### src/rtl/tap_master.sv
// tap_master: JTAG TAP initiator.
// Drives TMS/TDI into a target TAP and samples its TDO. A command either walks
// to a stable state, or walks to Shift-DR/IR, shifts cmd_len bits and parks in
// the matching Pause state. The shortest path comes from walking a mirrored
// copy of the 16-state TAP FSM. The mirror advances every edge from the TMS
// value just driven, so it always matches the target's state.
//
// Ports:
//   GCLK       clock, rising edge
//   TRST       asynchronous reset, active-high
//   cmd_valid  command request; accepted when cmd_valid && cmd_ready
//   cmd_ready  ~busy
//   cmd_state  target state (TAP encoding below)
//   cmd_len    bits to shift; 0 = navigate only
//   cmd_data   TDI payload, LSB first
//   tms, tdi   registered outputs to the target TAP
//   tdo        TDO from the target TAP
//   busy       command executing
//   done       one-cycle completion pulse
//   err        one-cycle pulse with done on a rejected command
//   rdata      captured TDO bits, LSB first
//   state_obs  mirrored TAP state
//
// state    | meaning
// TLR  (F) | Test-Logic-Reset
// RTI  (C) | Run-Test/Idle
// SelDR(7) | Select-DR-Scan
// CapDR(6) | Capture-DR
// ShDR (2) | Shift-DR
// Ex1DR(1) | Exit1-DR
// PaDR (3) | Pause-DR
// Ex2DR(0) | Exit2-DR
// UpDR (5) | Update-DR
// SelIR(4) | Select-IR-Scan
// CapIR(E) | Capture-IR
// ShIR (A) | Shift-IR
// Ex1IR(9) | Exit1-IR
// PaIR (B) | Pause-IR
// Ex2IR(8) | Exit2-IR
// UpIR (D) | Update-IR
module tap_master #(
   parameter int MAX_LEN = 32,
   parameter int LEN_W   = 6
) (
   input  logic               GCLK,
   input  logic               TRST,
   input  logic               cmd_valid,
   output logic               cmd_ready,
   input  logic [3:0]         cmd_state,
   input  logic [LEN_W-1:0]   cmd_len,
   input  logic [MAX_LEN-1:0] cmd_data,
   output logic               tms,
   output logic               tdi,
   input  logic               tdo,
   output logic               busy,
   output logic               done,
   output logic               err,
   output logic [MAX_LEN-1:0] rdata,
   output logic [3:0]         state_obs
);

   typedef enum logic [3:0] {
      S_TLR    = 4'hF,
      S_RTI    = 4'hC,
      S_SEL_DR = 4'h7,
      S_CAP_DR = 4'h6,
      S_SH_DR  = 4'h2,
      S_EX1_DR = 4'h1,
      S_PA_DR  = 4'h3,
      S_EX2_DR = 4'h0,
      S_UP_DR  = 4'h5,
      S_SEL_IR = 4'h4,
      S_CAP_IR = 4'hE,
      S_SH_IR  = 4'hA,
      S_EX1_IR = 4'h9,
      S_PA_IR  = 4'hB,
      S_EX2_IR = 4'h8,
      S_UP_IR  = 4'hD
   } tap_state_t;

   function automatic tap_state_t tap_next(input tap_state_t s, input logic t);
      tap_state_t n;
      n = S_TLR;
      case (s)
         S_TLR:    n = t ? S_TLR    : S_RTI;
         S_RTI:    n = t ? S_SEL_DR : S_RTI;
         S_SEL_DR: n = t ? S_SEL_IR : S_CAP_DR;
         S_CAP_DR: n = t ? S_EX1_DR : S_SH_DR;
         S_SH_DR:  n = t ? S_EX1_DR : S_SH_DR;
         S_EX1_DR: n = t ? S_UP_DR  : S_PA_DR;
         S_PA_DR:  n = t ? S_EX2_DR : S_PA_DR;
         S_EX2_DR: n = t ? S_UP_DR  : S_SH_DR;
         S_UP_DR:  n = t ? S_SEL_DR : S_RTI;
         S_SEL_IR: n = t ? S_TLR    : S_CAP_IR;
         S_CAP_IR: n = t ? S_EX1_IR : S_SH_IR;
         S_SH_IR:  n = t ? S_EX1_IR : S_SH_IR;
         S_EX1_IR: n = t ? S_UP_IR  : S_PA_IR;
         S_PA_IR:  n = t ? S_EX2_IR : S_PA_IR;
         S_EX2_IR: n = t ? S_UP_IR  : S_SH_IR;
         S_UP_IR:  n = t ? S_SEL_DR : S_RTI;
         default:  n = S_TLR;
      endcase
      return n;
   endfunction

   // TMS for the next step of the shortest path from s toward tgt.
   function automatic logic tap_hop(input tap_state_t s, input tap_state_t tgt);
      logic h;
      h = 1'b1;
      case (s)
         S_TLR:              h = (tgt == S_TLR);
         S_SEL_DR:           h = !(tgt == S_SH_DR || tgt == S_PA_DR);
         S_SEL_IR:           h = !(tgt == S_SH_IR || tgt == S_PA_IR);
         S_CAP_DR, S_EX2_DR: h = (tgt != S_SH_DR);
         S_CAP_IR, S_EX2_IR: h = (tgt != S_SH_IR);
         S_EX1_DR:           h = (tgt != S_PA_DR);
         S_EX1_IR:           h = (tgt != S_PA_IR);
         S_UP_DR, S_UP_IR:   h = (tgt != S_RTI);
         default:            h = 1'b1;  // RTI, Shift and Pause always leave with TMS=1
      endcase
      return h;
   endfunction

   tap_state_t         r_state, w_state_nxt;
   tap_state_t         r_tgt, w_tgt_nxt;
   logic               r_tms, w_tms_nxt;
   logic               r_tdi, w_tdi_nxt;
   logic               r_busy, w_busy_nxt;
   logic               r_shift, w_shift_nxt;
   logic               r_done, w_done_nxt;
   logic               r_err, w_err_nxt;
   logic [LEN_W-1:0]   r_len, w_len_nxt;
   logic [LEN_W-1:0]   r_cnt, w_cnt_nxt;
   logic [MAX_LEN-1:0] r_data, w_data_nxt;
   logic [MAX_LEN-1:0] r_rdata, w_rdata_nxt;

   tap_state_t         w_n;
   tap_state_t         w_cmd_tgt;
   logic               w_cmd_is_shift;
   logic               w_legal;
   logic               w_reject;
   logic [LEN_W-1:0]   w_idx;

   always_ff @(posedge GCLK or posedge TRST) begin
      if (TRST) begin
         r_state <= S_TLR;
         r_tgt   <= S_TLR;
         r_tms   <= 1'b1;
         r_tdi   <= 1'b0;
         r_busy  <= 1'b0;
         r_shift <= 1'b0;
         r_done  <= 1'b0;
         r_err   <= 1'b0;
         r_len   <= '0;
         r_cnt   <= '0;
         r_data  <= '0;
         r_rdata <= '0;
      end else begin
         r_state <= w_state_nxt;
         r_tgt   <= w_tgt_nxt;
         r_tms   <= w_tms_nxt;
         r_tdi   <= w_tdi_nxt;
         r_busy  <= w_busy_nxt;
         r_shift <= w_shift_nxt;
         r_done  <= w_done_nxt;
         r_err   <= w_err_nxt;
         r_len   <= w_len_nxt;
         r_cnt   <= w_cnt_nxt;
         r_data  <= w_data_nxt;
         r_rdata <= w_rdata_nxt;
      end
   end

   always_comb begin
      w_n            = tap_next(r_state, r_tms);
      w_cmd_tgt      = tap_state_t'(cmd_state);
      w_cmd_is_shift = (w_cmd_tgt == S_SH_DR) || (w_cmd_tgt == S_SH_IR);
      w_legal        = (w_cmd_tgt == S_TLR)   || (w_cmd_tgt == S_RTI)   ||
                       (w_cmd_tgt == S_SH_DR) || (w_cmd_tgt == S_PA_DR) ||
                       (w_cmd_tgt == S_SH_IR) || (w_cmd_tgt == S_PA_IR);
      w_reject       = !w_legal || (cmd_len > LEN_W'(MAX_LEN)) ||
                       ((cmd_len != '0) && !w_cmd_is_shift);
      w_idx          = r_len - r_cnt;

      w_state_nxt = w_n;
      w_tms_nxt   = (w_n == S_TLR);  // idle hold keeps the mirror where it is
      w_tdi_nxt   = r_tdi;
      w_busy_nxt  = r_busy;
      w_shift_nxt = r_shift;
      w_done_nxt  = 1'b0;
      w_err_nxt   = 1'b0;
      w_tgt_nxt   = r_tgt;
      w_len_nxt   = r_len;
      w_cnt_nxt   = r_cnt;
      w_data_nxt  = r_data;
      w_rdata_nxt = r_rdata;

      if (!r_busy) begin
         if (cmd_valid) begin
            if (w_reject) begin
               w_done_nxt = 1'b1;
               w_err_nxt  = 1'b1;
            end else if ((w_cmd_tgt == r_state) && (cmd_len == '0)) begin
               w_done_nxt = 1'b1;
            end else begin
               w_busy_nxt = 1'b1;
               w_tgt_nxt  = w_cmd_tgt;
               w_len_nxt  = cmd_len;
               w_data_nxt = cmd_data;
               if (cmd_len != '0)
                  w_rdata_nxt = '0;
               if (w_cmd_tgt == r_state) begin
                  // Already sitting in the requested Shift state: shift in place.
                  w_shift_nxt = 1'b1;
                  w_cnt_nxt   = cmd_len;
                  w_tdi_nxt   = cmd_data[0];
                  w_tms_nxt   = (cmd_len == LEN_W'(1));
               end else begin
                  w_tms_nxt = tap_hop(r_state, w_cmd_tgt);
               end
            end
         end
      end else if (r_shift) begin
         for (int i = 0; i < MAX_LEN; i++)
            if (w_idx == LEN_W'(i))
               w_rdata_nxt[i] = tdo;
         w_data_nxt = r_data >> 1;
         w_tdi_nxt  = r_data[1];
         w_cnt_nxt  = r_cnt - LEN_W'(1);
         if (r_cnt == LEN_W'(1)) begin
            // Last bit leaves for Exit1; retarget to the matching Pause state.
            w_shift_nxt = 1'b0;
            w_len_nxt   = '0;
            w_tgt_nxt   = (r_tgt == S_SH_IR) ? S_PA_IR : S_PA_DR;
            w_tms_nxt   = 1'b0;
         end else begin
            w_tms_nxt = (r_cnt == LEN_W'(2));
         end
      end else begin
         if (w_n != r_tgt) begin
            w_tms_nxt = tap_hop(w_n, r_tgt);
         end else if (r_len == '0) begin
            w_busy_nxt = 1'b0;
            w_done_nxt = 1'b1;
         end else begin
            w_shift_nxt = 1'b1;
            w_cnt_nxt   = r_len;
            w_tdi_nxt   = r_data[0];
            w_tms_nxt   = (r_len == LEN_W'(1));
         end
      end
   end

   assign cmd_ready = ~r_busy;
   assign busy      = r_busy;
   assign done      = r_done;
   assign err       = r_err;
   assign tms       = r_tms;
   assign tdi       = r_tdi;
   assign rdata     = r_rdata;
   assign state_obs = r_state;

endmodule
### config.mk
export PLATFORM = ihp-sg13g2
export DESIGN_NAME = tap_master
export DESIGN_NICKNAME = d
export VERILOG_FILES = /design/src/rtl/tap_master.sv
export SDC_FILE = /design/constraint.sdc
export NUM_CORES = 1
export LEC_CHECK = 0
export BUFFER_PORTS_ARGS = -buffer_cell sg13g2_buf_2
export CORE_UTILIZATION = 45
export DETAILED_ROUTE_END_ITERATION = 10
export PLACE_DENSITY = 0.71
export SYNTH_ARGS = -nofsm -noshare
export SYNTH_HDL_FRONTEND = slang
export SYNTH_SLANG_ARGS = --single-unit
### constraint.sdc
create_clock -name GCLK -period 3.5 [get_ports GCLK]
set_clock_uncertainty 0.15 [all_clocks]
set_input_delay 0.35 -clock GCLK [delete_from_list [all_inputs] [get_ports GCLK]]
set_output_delay 0.35 -clock GCLK [all_outputs]
set_load 0.03 [all_outputs]
==> After elaboration in Yosys (flattened, before gate mapping) <==
Index checks and enable logic that the tools add are counted.
{ "classes": {"addsub": 2, "magnitude_cmp": 1, "eq_ne": 121, "n_mux": 121, "bitwise_logic": 1, "reduce_logical": 74} }
{ "ops": {"columns": ["cell", "n"], "rows": [
  ["$mux W32", 11],
  ["$reduce_and A6 Y1", 33],
  ["$eq A6 B5 Y1 const B", 16],
  ["$mux W6", 14],
  ["$eq A4 B4 Y1 const B", 20],
  ["$mux W1", 75],
  ["$ne A2 B1 Y1 const B", 34],
  ["$eq A6 B4 Y1 const B", 8],
  ["$pmux W4 S12", 1],
  ["$eq A4 B3 Y1 const B", 8],
  ["$mux W4", 8],
  ["$eq A4 B2 Y1 const B", 6],
  ["$eq A6 B1 Y1 const B", 4],
  ["$eq A6 B3 Y1 const B", 4],
  ["$ne A4 B4 Y1 const B", 6],
  ["$eq A6 B2 Y1 const B", 3],
  ["$logic_not A6 Y1", 3],
  ["$ne A4 B2 Y1 const B", 4],
  ["$pmux W1 S8", 2],
  ["$reduce_or A2 Y1", 8],
  ["$logic_or A1 B1 Y1", 12],
  ["$mux W2", 6],
  ["$mux W3", 4],
  ["$eq A4 B1 Y1 const B", 2],
  ["other kinds (16)", 28]
]} }
{ "word_totals": {"ff_bits": 90, "input_bits": 46, "output_inout_bits": 42, "word_cells": 363} }

==> Longest topological paths before layout <==
Gate-level depths: netlist of the first run.
{ "depth": {"word_depth": 12, "ltp_mapped": 13, "ltp_nobuf": 7} }

==> Least setup slack after synthesis of the first run <==
OpenSTA, ideal clock, no wires.
{ "synth_timing": {"path_type": "input-to-reg", "from": "input port cmd_len[3]", "to": "register r_data[12]", "setup_time_ns": 0.128, "t_arrival_ns": 1.417, "required_ns": 3.222, "setup_slack_ns": 1.805, "path_stages": 9, "path_buffers": 3, "path_cell_list": "or4_1 -> buf_4 -> or2_1 -> a221oi_1 -> nand2_2 -> nor2b_1 -> buf_2 -> buf_2 -> o21ai_1"} }
{ "synth_between": {"elab_chain_len": 5, "elab_cells_between_ends": 10, "cone_classes": "order compare (1); eq/ne (2); reduce/logical (7)"} }
{ "synth_rtl": {"columns": ["item", "line", "text"], "rows": [
  ["from (decl)", "50", "input logic [LEN_W-1:0] cmd_len,"],
  ["$gt A6 B6 Y1 or $reduce_bool A6 Y1 (tied branches)", "181, 182", null],
  ["$logic_or A1 B1 Y1 or $logic_and A1 B1 Y1 (tied branches)", "181, 182", null],
  ["$logic_or A1 B1 Y1", "181", "w_reject = !w_legal || (cmd_len > LEN_W'(MAX_LEN)) ||"],
  ["$ne A2 B2 Y1 (no line)", null, null],
  ["$reduce_and A4 Y1 (no line) *", null, null],
  ["to (signal assigned)", "169", "r_data <= w_data_nxt;"],
  ["to (decl)", "134", "logic [MAX_LEN-1:0] r_data, w_data_nxt;"]
]} }
Every way passes the cells marked *; elsewhere a longest branch is shown, timed or not.
A chain may end at the register's enable or synchronous reset.

==> Worst setup path after layout of the first run <==
{ "layout_timing": {"from": "register r_cnt[0]", "to": "register r_rdata[11] (netlist: rdata[11])"} }
{ "layout_between": {"elab_chain_len": 4} }
{ "layout_rtl": {"columns": ["item", "line", "text"], "rows": [
  ["from (decl)", "133", "logic [LEN_W-1:0] r_cnt, w_cnt_nxt;"],
  ["from (signal assigned)", "168", "r_cnt <= w_cnt_nxt;"],
  ["$sub A6 B6 Y6", "183", "w_idx = r_len - r_cnt;"],
  ["$eq A6 B4 Y1", "225", "if (w_idx == LEN_W'(i))"],
  ["$ne A2 B1 Y1 (no line)", null, null],
  ["$reduce_and A6 Y1 (no line)", null, null],
  ["to (signal assigned)", "170", "r_rdata <= w_rdata_nxt;"],
  ["to (decl)", "135", "logic [MAX_LEN-1:0] r_rdata, w_rdata_nxt;"]
]} }
No other way between the ends.

==> summary.md, run 1 <==
| Metric | Value |
|---|---|
| Finish-stage setup viols | 0 |
| Pwr/cell area | 465 nW/um^2 |
| Failing checks | fanout limit |
| Syn. warnings | 1 |
| CTS root buf | buf_8 |
| DRT Pass-1 Iters | 5 |
| Setup tns final | 0 ns |
| Pre-CTS WS | roughly 1.1 ns |
| Die Wd | 188 um |
| Post-Synthesis Cells | around 720 |
| Total Power | about 0.0055 W |
| CP Capture Type | register |
| # IOs | just under 90 |
| Final #Nets | 869 |
| Tapcells | 0 |
| Synth Cell Area | 10,600 sq um |
| Postcts setup bufs | 0 |
| N_diodes | 0 |
| Sink Count | 90 |
| Worst EP required | approximately 3.5 ns |
| Max-fanout violation count | 1 |
| Vias | 5,347 |
| Worst path slowest cell | o21ai_1 |
| Worst-path cell chain | nor2b_2 > a221oi_1 > o21ai_1 > nand2_2 > mux2_1 > buf_1 > buf_1 > nor3_2 > o21ai_1 |
| Gr ovfl total | 0 |
| Final hold viol count | 0 |
| Number of vias per cell | 6.47 |
| Vias in the first global route | 5,323 |
| Slew headroom | 84.5% |
| Final ANT Viol Nets | 0 |
| Clock period minus worst slack | 2.23 ns |
| Fin. max-slew vios | 0 |
| Row cnt | 40 |
| Filler-free cell count of the finished design | 827 |
| Routability cong. | about 0.53 |
| Final period util | a little under two thirds |
| Drt wl/cell | about 26 um |
| Core area | 23,200 sq um |
| DR iter-0 viols | 383 |
| Share of layout cells above drive strength 1 | 14.0% |
| Worst Tran Pin Value | 0.388 ns |
| All-layer global routing usage | 8.17% |
| Crit Path Class | reg -> reg |
| Unrepaired setup endpoints after global routing | no |
| Routed WL | between 20 and 25 mm |
| DP Cell Count | 804 |
| Netlist cell types | 35 |
| Clock buffer depth | 2 |
| Port bufs | 87 |
| Initial core utilization | between 40% and 50% |
| Maximum vdd drop | 5.10 mV |
| Worst-path clk slew | 0.03 ns |
| CTS Hold Bufs | 0 |
| CP Max Fanout | 8 |
| DP Wirelength | about 17 mm |
| Latest clock arrival within the worst-skew pair | 0.30 ns |
| Initial antenna violation count | 0 |
| Status | finished, violations left |
| Net count after synthesis | 770 |
| CTS tree | built |
| Syn Area/Cell | between 10 and 15 sq um |
| Worst hold path type | in -> reg |
| CTS HTree Levels | 4 |
| Largest stage delay, worst path | 0.38 ns |
| Register area share after synthesis | 41.6% |
| CP startpoint kind | register |
| Global-route wire length before repair | 34.4 mm |
| Flops & latches, synth | 90 |
| Drt drc | 0 |
| TritonCTS Buffers | 17 |
| Final core utilization | 51.3% |
| R2r setup slk | approximately 1.3 ns |
| Crit path DAT | 2.24 ns |
| Die ar. | approximately 36,000 sq um |
| Die span in y | 188 um |
| PnR worst setup slack | 1.27 ns |
| Pleak | 766 nW |
| Post-CTS sizing | 0 |
| Max Cap Viol | 0 |
| Largest net degree at the start of global routing | 17 |
| Fmax | 448 MHz |
| Synthesis-to-layout area growth | 12.1% |
-- synthesized netlist by cell type --
cell type / n / area, sq um
dfrbpq_1: 90 / 4410
xor2_1: 3 / 43.5
a22oi_1: 8 / 86.8
and3_1: 7 / 88.9
nor3_2: 5 / 81.6
nor4_1: 9 / 98.0
mux2_1: 22 / 399
a221oi_1: 7 / 102
buf_1: 29 / 210
a21oi_2: 1 / 14.5
xnor2_1: 14 / 203
buf_8: 3 / 70.8
nor4_2: 3 / 65.3
nand4_1: 8 / 87.1
or2_1: 5 / 45.4
buf_4: 14 / 203
nand2b_1: 17 / 154
inv_1: 28 / 152
and4_1: 9 / 131
buf_2: 26 / 236
buf_16: 1 / 45.4
nand2_1: 84 / 610
and2_1: 49 / 445
a21oi_1: 58 / 526
nand3b_1: 2 / 25.4
nor2b_1: 21 / 191
or3_1: 7 / 88.9
nand3_1: 19 / 172
o21ai_1: 121 / 1100
or4_1: 1 / 14.5
a21o_1: 15 / 191
nor2_1: 21 / 152
nor3_1: 14 / 127
nor2b_2: 1 / 12.7
nand2_2: 2 / 21.8
-- registers in the layout, summed over array words and instances, names as in the netlist --
register and cells:
busy 1, done 1, err 1, r_cnt 6, r_data 32, r_len 6, r_shift 1, r_tgt 4
rdata 32, state_obs 4, tdi 1, tms 1
-- stage by stage --
step,hold WS (ns),area [sq um]
finish,0.116,11900
global route,0.106,11900
CTS,0.105,11900
detailed placement,0.124,11100
global placement,0.120,11100
floorplan,0.111,10600
-- worst max-delay path: cells and delay by family (launching register included) --
kind	cells	cell delay, ns
AO/OA/AOI/OAI	3	0.69
AND/OR/NAND/NOR	3	0.44
buffers and inverters	2	0.36
flip-flops	1	0.23
multiplexers	1	0.23
-- kinds of logic after synthesis --
| family | after synthesis | synth area share, % |
|---|---|---|
| flops | 90 | 41.6 |
| mux | 22 | 3.77 |
| xor+xnor | 17 | 2.33 |
| compound gates | 210 | 19.0 |
| buf+inv | 101 | 8.66 |
| simple gates | 284 | 24.6 |
-- layout make-up --
type / count / area (sq um)
clock buffer: 17 / 749
clock inverter: 6 / 32.7
fill: 1368 / 11300
inverter: 28 / 152
multi-input combinational: 533 / 5270
sequential: 90 / 4410
timing repair buffer: 153 / 1270
-- cells in the final DEF, fill, tap and decap left out, drive strengths merged --
cell and n:
buf 170, o21ai 121, dfrbpq 90, nand2 86
a21oi 59, and2 49, inv 34, mux2 22
nor2b 22, nor2 21, nand3 19, nor3 19
nand2b 17, a21o 15, xnor2 14, nor4 12
and4 9, nand4 8, a22oi 8, and3 7
or3 7, a221oi 7, or2 5, xor2 3
nand3b 2, or4 1
-- final timing paths --
check | end | cells past startpoint | startpoint
max reg2reg | rdata[11]$_DFFE_PP0P_ | 9 | r_cnt[0]$_DFFE_PP0P_
min | r_data[31]$_DFFE_PP0P_ | 2 | cmd_data[31]
min in group asynchronous | r_data[14]$_DFFE_PP0P_ | 2 | TRST
min reg2reg | r_data[26]$_DFFE_PP0P_ | 2 | r_data[26]$_DFFE_PP0P_
max in group asynchronous | r_tgt[2]$_DFFE_PP1P_ | 6 | TRST
max | rdata[11]$_DFFE_PP0P_ | 9 | r_cnt[0]$_DFFE_PP0P_
-- where the power goes --
part | switching (W) | internal [W]
clock network | 0.000315 | 0.000688
registers | 0.000219 | 0.00199
logic | 0.00149 | 0.000833
-- layer usage --
metal	GRT usage [%]	vias up	wire length (um)
Metal1	-	2752	-
Metal2	22.1	2384	11600
Metal3	11.5	206	8630
Metal4	0.440	5	1150
Metal5	0	-	30
Power figures use the tool's default switching activity.
==> run 2, diff against run 1 <==
ABC_AREA = 1   (was default)
clock period = 2.25 ns   (was 3.5 ns; I/O delays follow)
==> run 2 against run 1 <==
Against the previous run: the run still ends with fanout limit unresolved; synthesized cell count increased by 7.2%; combinational power grew 38%; total power rose by 48%; sequential power rose by 56%; largest power group is now sequential cells; wire length shrank 9.8%; setup slack worse by 1.1 ns; sequential share of layout area barely moved; cell area decreased by 0.12%; largest cell class unchanged; highest routed layer is now Metal4.
==> summary.md, run 2 <==
| Metric | Value |
|---|---|
| Crit path DAT | 2.15 ns |
| # IOs | just under 90 |
| Final core utilization | 53.4% |
| CP startpoint kind | input pin |
| Clock buffer depth | 2 |
| Vias in the first global route | between 5k and 6k |
| CP Capture Type | register |
| Pwr/cell area | 691 nW/um^2 |
| Syn Area/Cell | roughly 13 sq um |
| CTS tree | built |
| Fin. max-slew vios | 0 |
| DP Wirelength | 15.1 mm |
| Most common cell in the synthesized netlist | nand2_1 |
| CTS root buf | buf_8 |
| Cell taking the most area after synthesis | dfrbpq_1 |
| Top_reg_cell synth | dfrbpq_1 |
| DR WL Metal4 | slightly below 600 um |
| R2r setup slk | about 0.28 ns |
| Top cells by area, synth | dfrbpq_1, nand2_1, nand3_1, o21ai_1, nor2_1 |
| Latest clock arrival within the worst-skew pair | 0.30 ns |
| Crit. path cell count | 17 |
| DR iter-0 viols | 270 |
| Worst hold path type | in -> reg |
| Post-Synthesis Cells | slightly below 800 |
| Core area | 22,200 sq um |
| Syn. warnings | 1 |
| Failing checks | fanout limit |
| Die span in y | 186 um |
| Gr ovfl total | 0 |
| Largest stage delay, worst path | 0.37 ns |
| Final hold viol count | 0 |
| Drt wl/cell | 20.9 um |
| All-layer global routing usage | 7.77% |
| Commonest non-fill, non-tap cells in the layout | nand2_1, nand3_1, dfrbpq_1, buf_2, nor2_1 |
| Synth cell count leaders | nand2_1, nand3_1, dfrbpq_1 |
| Net count after synthesis | 822 |
| Slew headroom | 85.6% |
| Max-fanout violation count | 1 |
| Drt drc | 0 |
| Reg2Reg Depth | 14 |
| Setup tns final | 0 ns |
| Status | finished, violations left |
| Final period util | 93.8% |
| Netlist cell types | 31 |
| Crit Path Class | in -> reg |
| Initial antenna violation count | 0 |
| Clock period minus worst slack | 2.11 ns |
| Die Wd | 186 um |
| Worst path slowest cell | dlygate4sd3_1 |
| Share of layout cells above drive strength 1 | a little over an eighth |
| Fmax | 474 MHz |
| Crit-path leading delay family | simple AND/OR/NAND/NOR gates |
| CTS HTree Levels | 4 |
| Port bufs | 87 |
| Worst Path Buf+Inv | 5 |
| Multi-input gate area | 4770 sq um |
| Final ANT Viol Nets | 0 |
| Critical Path Source | cmd_len[2] |
| Total Power | 0.00821 W |
| Die ar. | 34,600 sq um |
| PnR worst setup slack | 0.140 ns |
| Unrepaired setup endpoints after global routing | no |
| Routed WL | 19.3 mm |
| Most common cell after layout, fill and taps aside | nand2_1 |
| Largest net degree at the start of global routing | 17 |
| Metal2 Wirelength | 10.3 mm |
| Most frequent CP cell | nand2_1 |
| Maximum vdd drop | 15.1 mV |
| Initial core utilization | 46.2% |
| Register area | 4410 sq um |
| Routability cong. | 0.515 |
| Worst setup endpoint | rdata[1]$_DFFE_PP0P_ |
| Worst Tran Pin Value | 0.361 ns |
| R2R Path Start | r_cnt[0]$_DFFE_PP0P_ |
| Number of fill cells in the layout | 1,332 |
| Max Cap Viol | 0 |
| N_diodes | 0 |
| Metal3 WL | 8.43 mm |
| Finish-stage setup viols | 0 |
| Worst EP required | 2.29 ns |
| Sink Count | 90 |
| TritonCTS Buffers | 17 |
| Synthesis-to-layout area growth | 15.7% |
| Final #Nets | 966 |
| Pleak | ~700 nW |
| Reg-to-reg critical path endpoint | rdata[28]$_DFFE_PP0P_ |
| DRT Pass-1 Iters | 4 |
| Number of vias per cell | 5.68 |
| Vias | approximately 5.2k |
| Worst-path clk slew | roughly 0.030 ns |
| Pre-CTS WS | 0.232 ns |
| Tapcells | 0 |
| Post-CTS sizing | 0 |
| Area share of the largest cell type after synthesis | 43.0% |
| Register area share after synthesis | a little over two fifths |
| CP Max Fanout | 8 |
| Synth Cell Area | 10,300 sq um |
| Flops & latches, synth | 90 |
| Row cnt | 39 |
| Worst-path cell chain | dlygate4sd3_1 > buf_2 > nor2_2 > nand2_1 > nor3_2 > a21oi_1 > nor3_2 > nand2_1 > nor2_1 > nand2_2 > o21ai_1 > buf_8 > buf_2 > buf_2 > nand2_1 > nand2_1 > nand2_1 |
| Global-route wire length before repair | 31.7 mm |
## run 2: cell count changes after synthesis, sizes merged, moves of 11 or more
cell,before,now
a21o,15,2
a21oi,59,47
nand3,19,98
o21ai,121,63
mux2,22,1
nor2b,22,7
nand2,86,219
nor2,21,79
and2,49,2
buf,73,45
nand2b,17,6
inv,28,76
## run 2: layout make-up
type | count | share of cell area, %
Clock inverter | 6 | 0.275
Clock buffer | 17 | 6.31
Sequential cell | 90 | 37.1
Timing Repair Buffer | 170 | 12.4
Inverter | 76 | 3.71
Multi-Input combinational cell | 565 | 40.2
## run 2: report_power, final
part | internal [W] | switching (W)
combinational | 0.00110 | 0.00210
clock | 0.00107 | 0.000500
sequential | 0.00317 | 0.000264
## run 2: routing by layer
layer   share of wire [%]  vias to the layer above  global-route usage, %
Metal4                3.0                        0                 0.0646
Metal2                 53                     2275                   19.4
Metal3                 44                      108                   12.3
Metal5                  0                        -                      0
Metal1                  -                     2861                      -
## run 2: how the worst min path moves through the flow
stage                     startpoint                      to  slack (ns)  cells after the start
2_1_floorplan  r_data[6]$_DFFE_PP0P_   r_data[6]$_DFFE_PP0P_        0.13                      2
3_3_place_gp    rdata[3]$_DFFE_PP0P_    rdata[3]$_DFFE_PP0P_        0.13                      2
3_5_place_dp   rdata[12]$_DFFE_PP0P_   rdata[12]$_DFFE_PP0P_        0.13                      2
4_1_cts                 cmd_data[19]  r_data[19]$_DFFE_PP0P_        0.01                      5
5_1_grt                 cmd_data[26]  r_data[26]$_DFFE_PP0P_        0.03                      5
6_report                cmd_data[19]  r_data[19]$_DFFE_PP0P_        0.04                      5
## run 2: cells by family after synthesis
group                     count (synthesis)  share of synthesized area (%)
AOI/OAI and AO/OA                       120                           10.9
xor gates and xnor gates                 16                           2.26
buffers and inverters                   121                           10.5
DFF                                      90                           43.0
muxes                                     1                          0.177
and+or+nand+nor                         428                           33.2
## run 2: tightest hold or removal path, cell delays in order
cell and delay (ns):
buf_2 0.06, nor2_1 0.05, a21oi_1 0.04, nand2_1 0.04, o21ai_1 0.04
## run 2: what timing repair did
| action | in CTS | in global routing |
|---|---|---|
| endpoints found under the hold margin | 6 | 0 |
| setup buffers | 0 | 1 |
| hold buffers | 6 | 0 |
| setup endpoints to repair | 0 | 21 |
## run 2: through the flow
stage / hold WS [ns] / std cells / instance area, sq um
2_1_floorplan: 0.129 / 776 / 10300
3_3_place_gp: 0.127 / 894 / 11000
3_5_place_dp: 0.129 / 894 / 11000
4_1_cts: 0.0145 / 923 / 11900
5_1_grt: 0.0299 / 924 / 11900
6_report: 0.0360 / 924 / 11900
==> run 3, diff against run 2 <==
--- a/config.mk
+++ b/config.mk
@@ -10,2 +10,3 @@
 export CORE_UTILIZATION = 45
+export CTS_CLUSTER_SIZE = 8
 export DETAILED_ROUTE_END_ITERATION = 10
--- a/constraint.sdc
+++ b/constraint.sdc
@@ -4,2 +4,2 @@
 set_output_delay 0.225 -clock GCLK [all_outputs]
-set_load 0.03 [all_outputs]
+set_load 0.1 [all_outputs]
==> run 3 against run 2 <==
Against the previous run: the run still ends with fanout limit unresolved; global-route usage fell by 0.26 points; total power rose by 9.4%; critical path depth fell by 1; cell area rose by 0.35%; critical path type unchanged; largest cell class unchanged.
==> summary.md, run 3 (synthesis gave the netlist of run 2 again) <==
| Metric | Value |
|---|---|
| Unrepaired setup endpoints after global routing | no |
| Multi-input gate area | 4770 sq um |
| Global-route wire length before repair | 30.5 mm |
| Latest clock arrival within the worst-skew pair | roughly 0.3 ns |
| Filler-free cell count of the finished design | 929 |
| CTS root buf | buf_8 |
| Final ANT Viol Nets | 0 |
| CP Capture Type | register |
| CP startpoint kind | input pin |
| Clock period minus worst slack | 2.05 ns |
| Grt peak-use layer | Metal2 |
| R2r setup slk | 0.31 ns |
| Commonest non-fill, non-tap cells in the layout | nand2_1, nand3_1, buf_2, dfrbpq_1, nor2_1 |
| Number of vias per cell | 5.60 |
| Most common cell after layout, fill and taps aside | nand2_1 |
| Fmax | 487 MHz |
| Routability cong. | 0.512 |
| Row cnt | 39 |
| DP Wirelength | 14.8 mm |
| Port bufs | 87 |
| Synthesis-to-layout area growth | 16.1% |
| Share of layout cells above drive strength 1 | 13.9% |
| Maximum vdd drop | roughly 17 mV |
| Sink Count | 90 |
| Pleak | 697 nW |
| Pwr/cell area | 754 nW/um^2 |
| Gr ovfl total | 0 |
| Largest net degree at the start of global routing | 17 |
| Worst path slowest cell | dlygate4sd3_1 |
| Largest stage delay, worst path | 0.37 ns |
| Max Cap Viol | 0 |
| Area post-placement | between 10,000 and 15,000 sq um |
| Die Wd | roughly 190 um |
| Finish-stage setup viols | 0 |
| Final period util | 91.3% |
| Tapcells | 0 |
| Die ar. | 34,600 sq um |
| TritonCTS Buffers | 17 |
| Vias in the first global route | 5,236 |
| DP Cell Count | 898 |
| # IOs | 88 |
| Worst-path cell chain | dlygate4sd3_1 > buf_2 > nor2_2 > nand2_1 > nor3_2 > a21oi_1 > nor3_2 > nand2_1 > nor2_1 > nand2_2 > o21ai_1 > buf_8 > buf_2 > buf_2 > nand3_1 > nand2_1 |
| Crit Path Class | in -> reg |
| CTS HTree Levels | 4 |
| Failing checks | fanout limit |
| Initial antenna violation count | 0 |
| Worst EP required | 2.28 ns |
| Drt wl/cell | between 20 and 25 um |
| Routed WL | 18.7 mm |
| DR iter-0 viols | 247 |
| Status | finished, violations left |
| Worst-path clk slew | 0.03 ns |
| Metal4 Use GR | 0% |
| CP Max Fanout | 8 |
| Finished Cell Area | 11,900 sq um |
| Vias | 5,198 |
| Clock buffer depth | 2 |
| DRT Pass-1 Iters | 4 |
| Drt drc | 0 |
| All-layer global routing usage | between 7 and 8% |
| CTS tree | built |
| Worst hold path type | in -> reg |
| Slew headroom | 86.1% |
| Metal3 GRT Util | about an eighth |
| Final #Nets | 971 |
| Max-fanout violation count | 1 |
| Fin. max-slew vios | 0 |
| Die span in y | 186 um |
| Metal2 Track Usage GR | a little under a fifth |
| Number of fill cells in the layout | 1,332 |
| Crit-path leading delay family | simple AND/OR/NAND/NOR gates |
| Register area | 4410 sq um |
| Worst Tran Pin Value | 0.348 ns |
| Setup tns final | 0 ns |
| N_diodes | 0 |
| Core area | 22,200 sq um |
| Crit path DAT | 2.09 ns |
| Final hold viol count | 0 |
| Worst Path Buf+Inv | 5 |
| Initial core utilization | 46.2% |
==> run 3: worst paths after layout <==
path,endpoint,startpoint,cells after the start
worst min register to register,rdata[15]$_DFFE_PP0P_,rdata[15]$_DFFE_PP0P_,2
min in group asynchronous,r_data[2]$_DFFE_PP0P_,TRST,3
worst max register to register,r_cnt[1]$_DFFE_PP0P_,state_obs[1]$_DFF_PP1_,10
max in group asynchronous,rdata[19]$_DFFE_PP0P_,TRST,4
worst max-delay path,rdata[3]$_DFFE_PP0P_,cmd_len[1],16
worst min-delay path,r_data[9]$_DFFE_PP0P_,cmd_data[9],5
==> run 3: per-layer routing <==
metal   up-vias  routed length [um]
Metal5        -                   0
Metal4        0                 490
Metal3       84                8140
Metal2     2235               10100
Metal1     2879                   -
==> run 3: report_power, final <==
| group | internal [W] | switching [W] |
|---|---|---|
| sequential | 0.00317 | 0.000262 |
| clock | 0.00107 | 0.000494 |
| combinational | 0.00112 | 0.00286 |
==> run 3: cell type report <==
| class | count | area share (%) |
|---|---|---|
| Sequential cell | 90 | 37.0 |
| Timing Repair Buffer | 175 | 12.7 |
| Clock buffer | 17 | 6.29 |
| Multi-Input combinational cell | 565 | 40.1 |
| Inverter | 76 | 3.70 |
| Clock inverter | 6 | 0.274 |
==> run 3: tightest hold or removal path, cell delays in order <==
cell	delay (ns)
buf_2	0.06
nor2_1	0.05
a21oi_1	0.04
nand2_1	0.04
o21ai_1	0.04
==> run 3: timing repair <==
item / 4_1_cts / 5_1_grt
hold endpoints to repair: 6 / 0
resized for setup: 0 / 2
endpoints found under the setup margin: 0 / 11
hold buffers: 6 / 0
setup buffers: 0 / 2
==> run 3: through the flow <==
step	hold slack [ns]	total power (W)	util [%]	worst slack, ns
floorplan	0.129	0.00682	-	0.112
detailed placement	0.127	0.00743	49.6	0.240
finish	0.0279	0.00898	53.6	0.196
global route	0.0206	0.00955	53.6	0.00836
CTS	0.00682	0.00903	53.5	0.187
global placement	0.125	0.00739	49.6	0.311
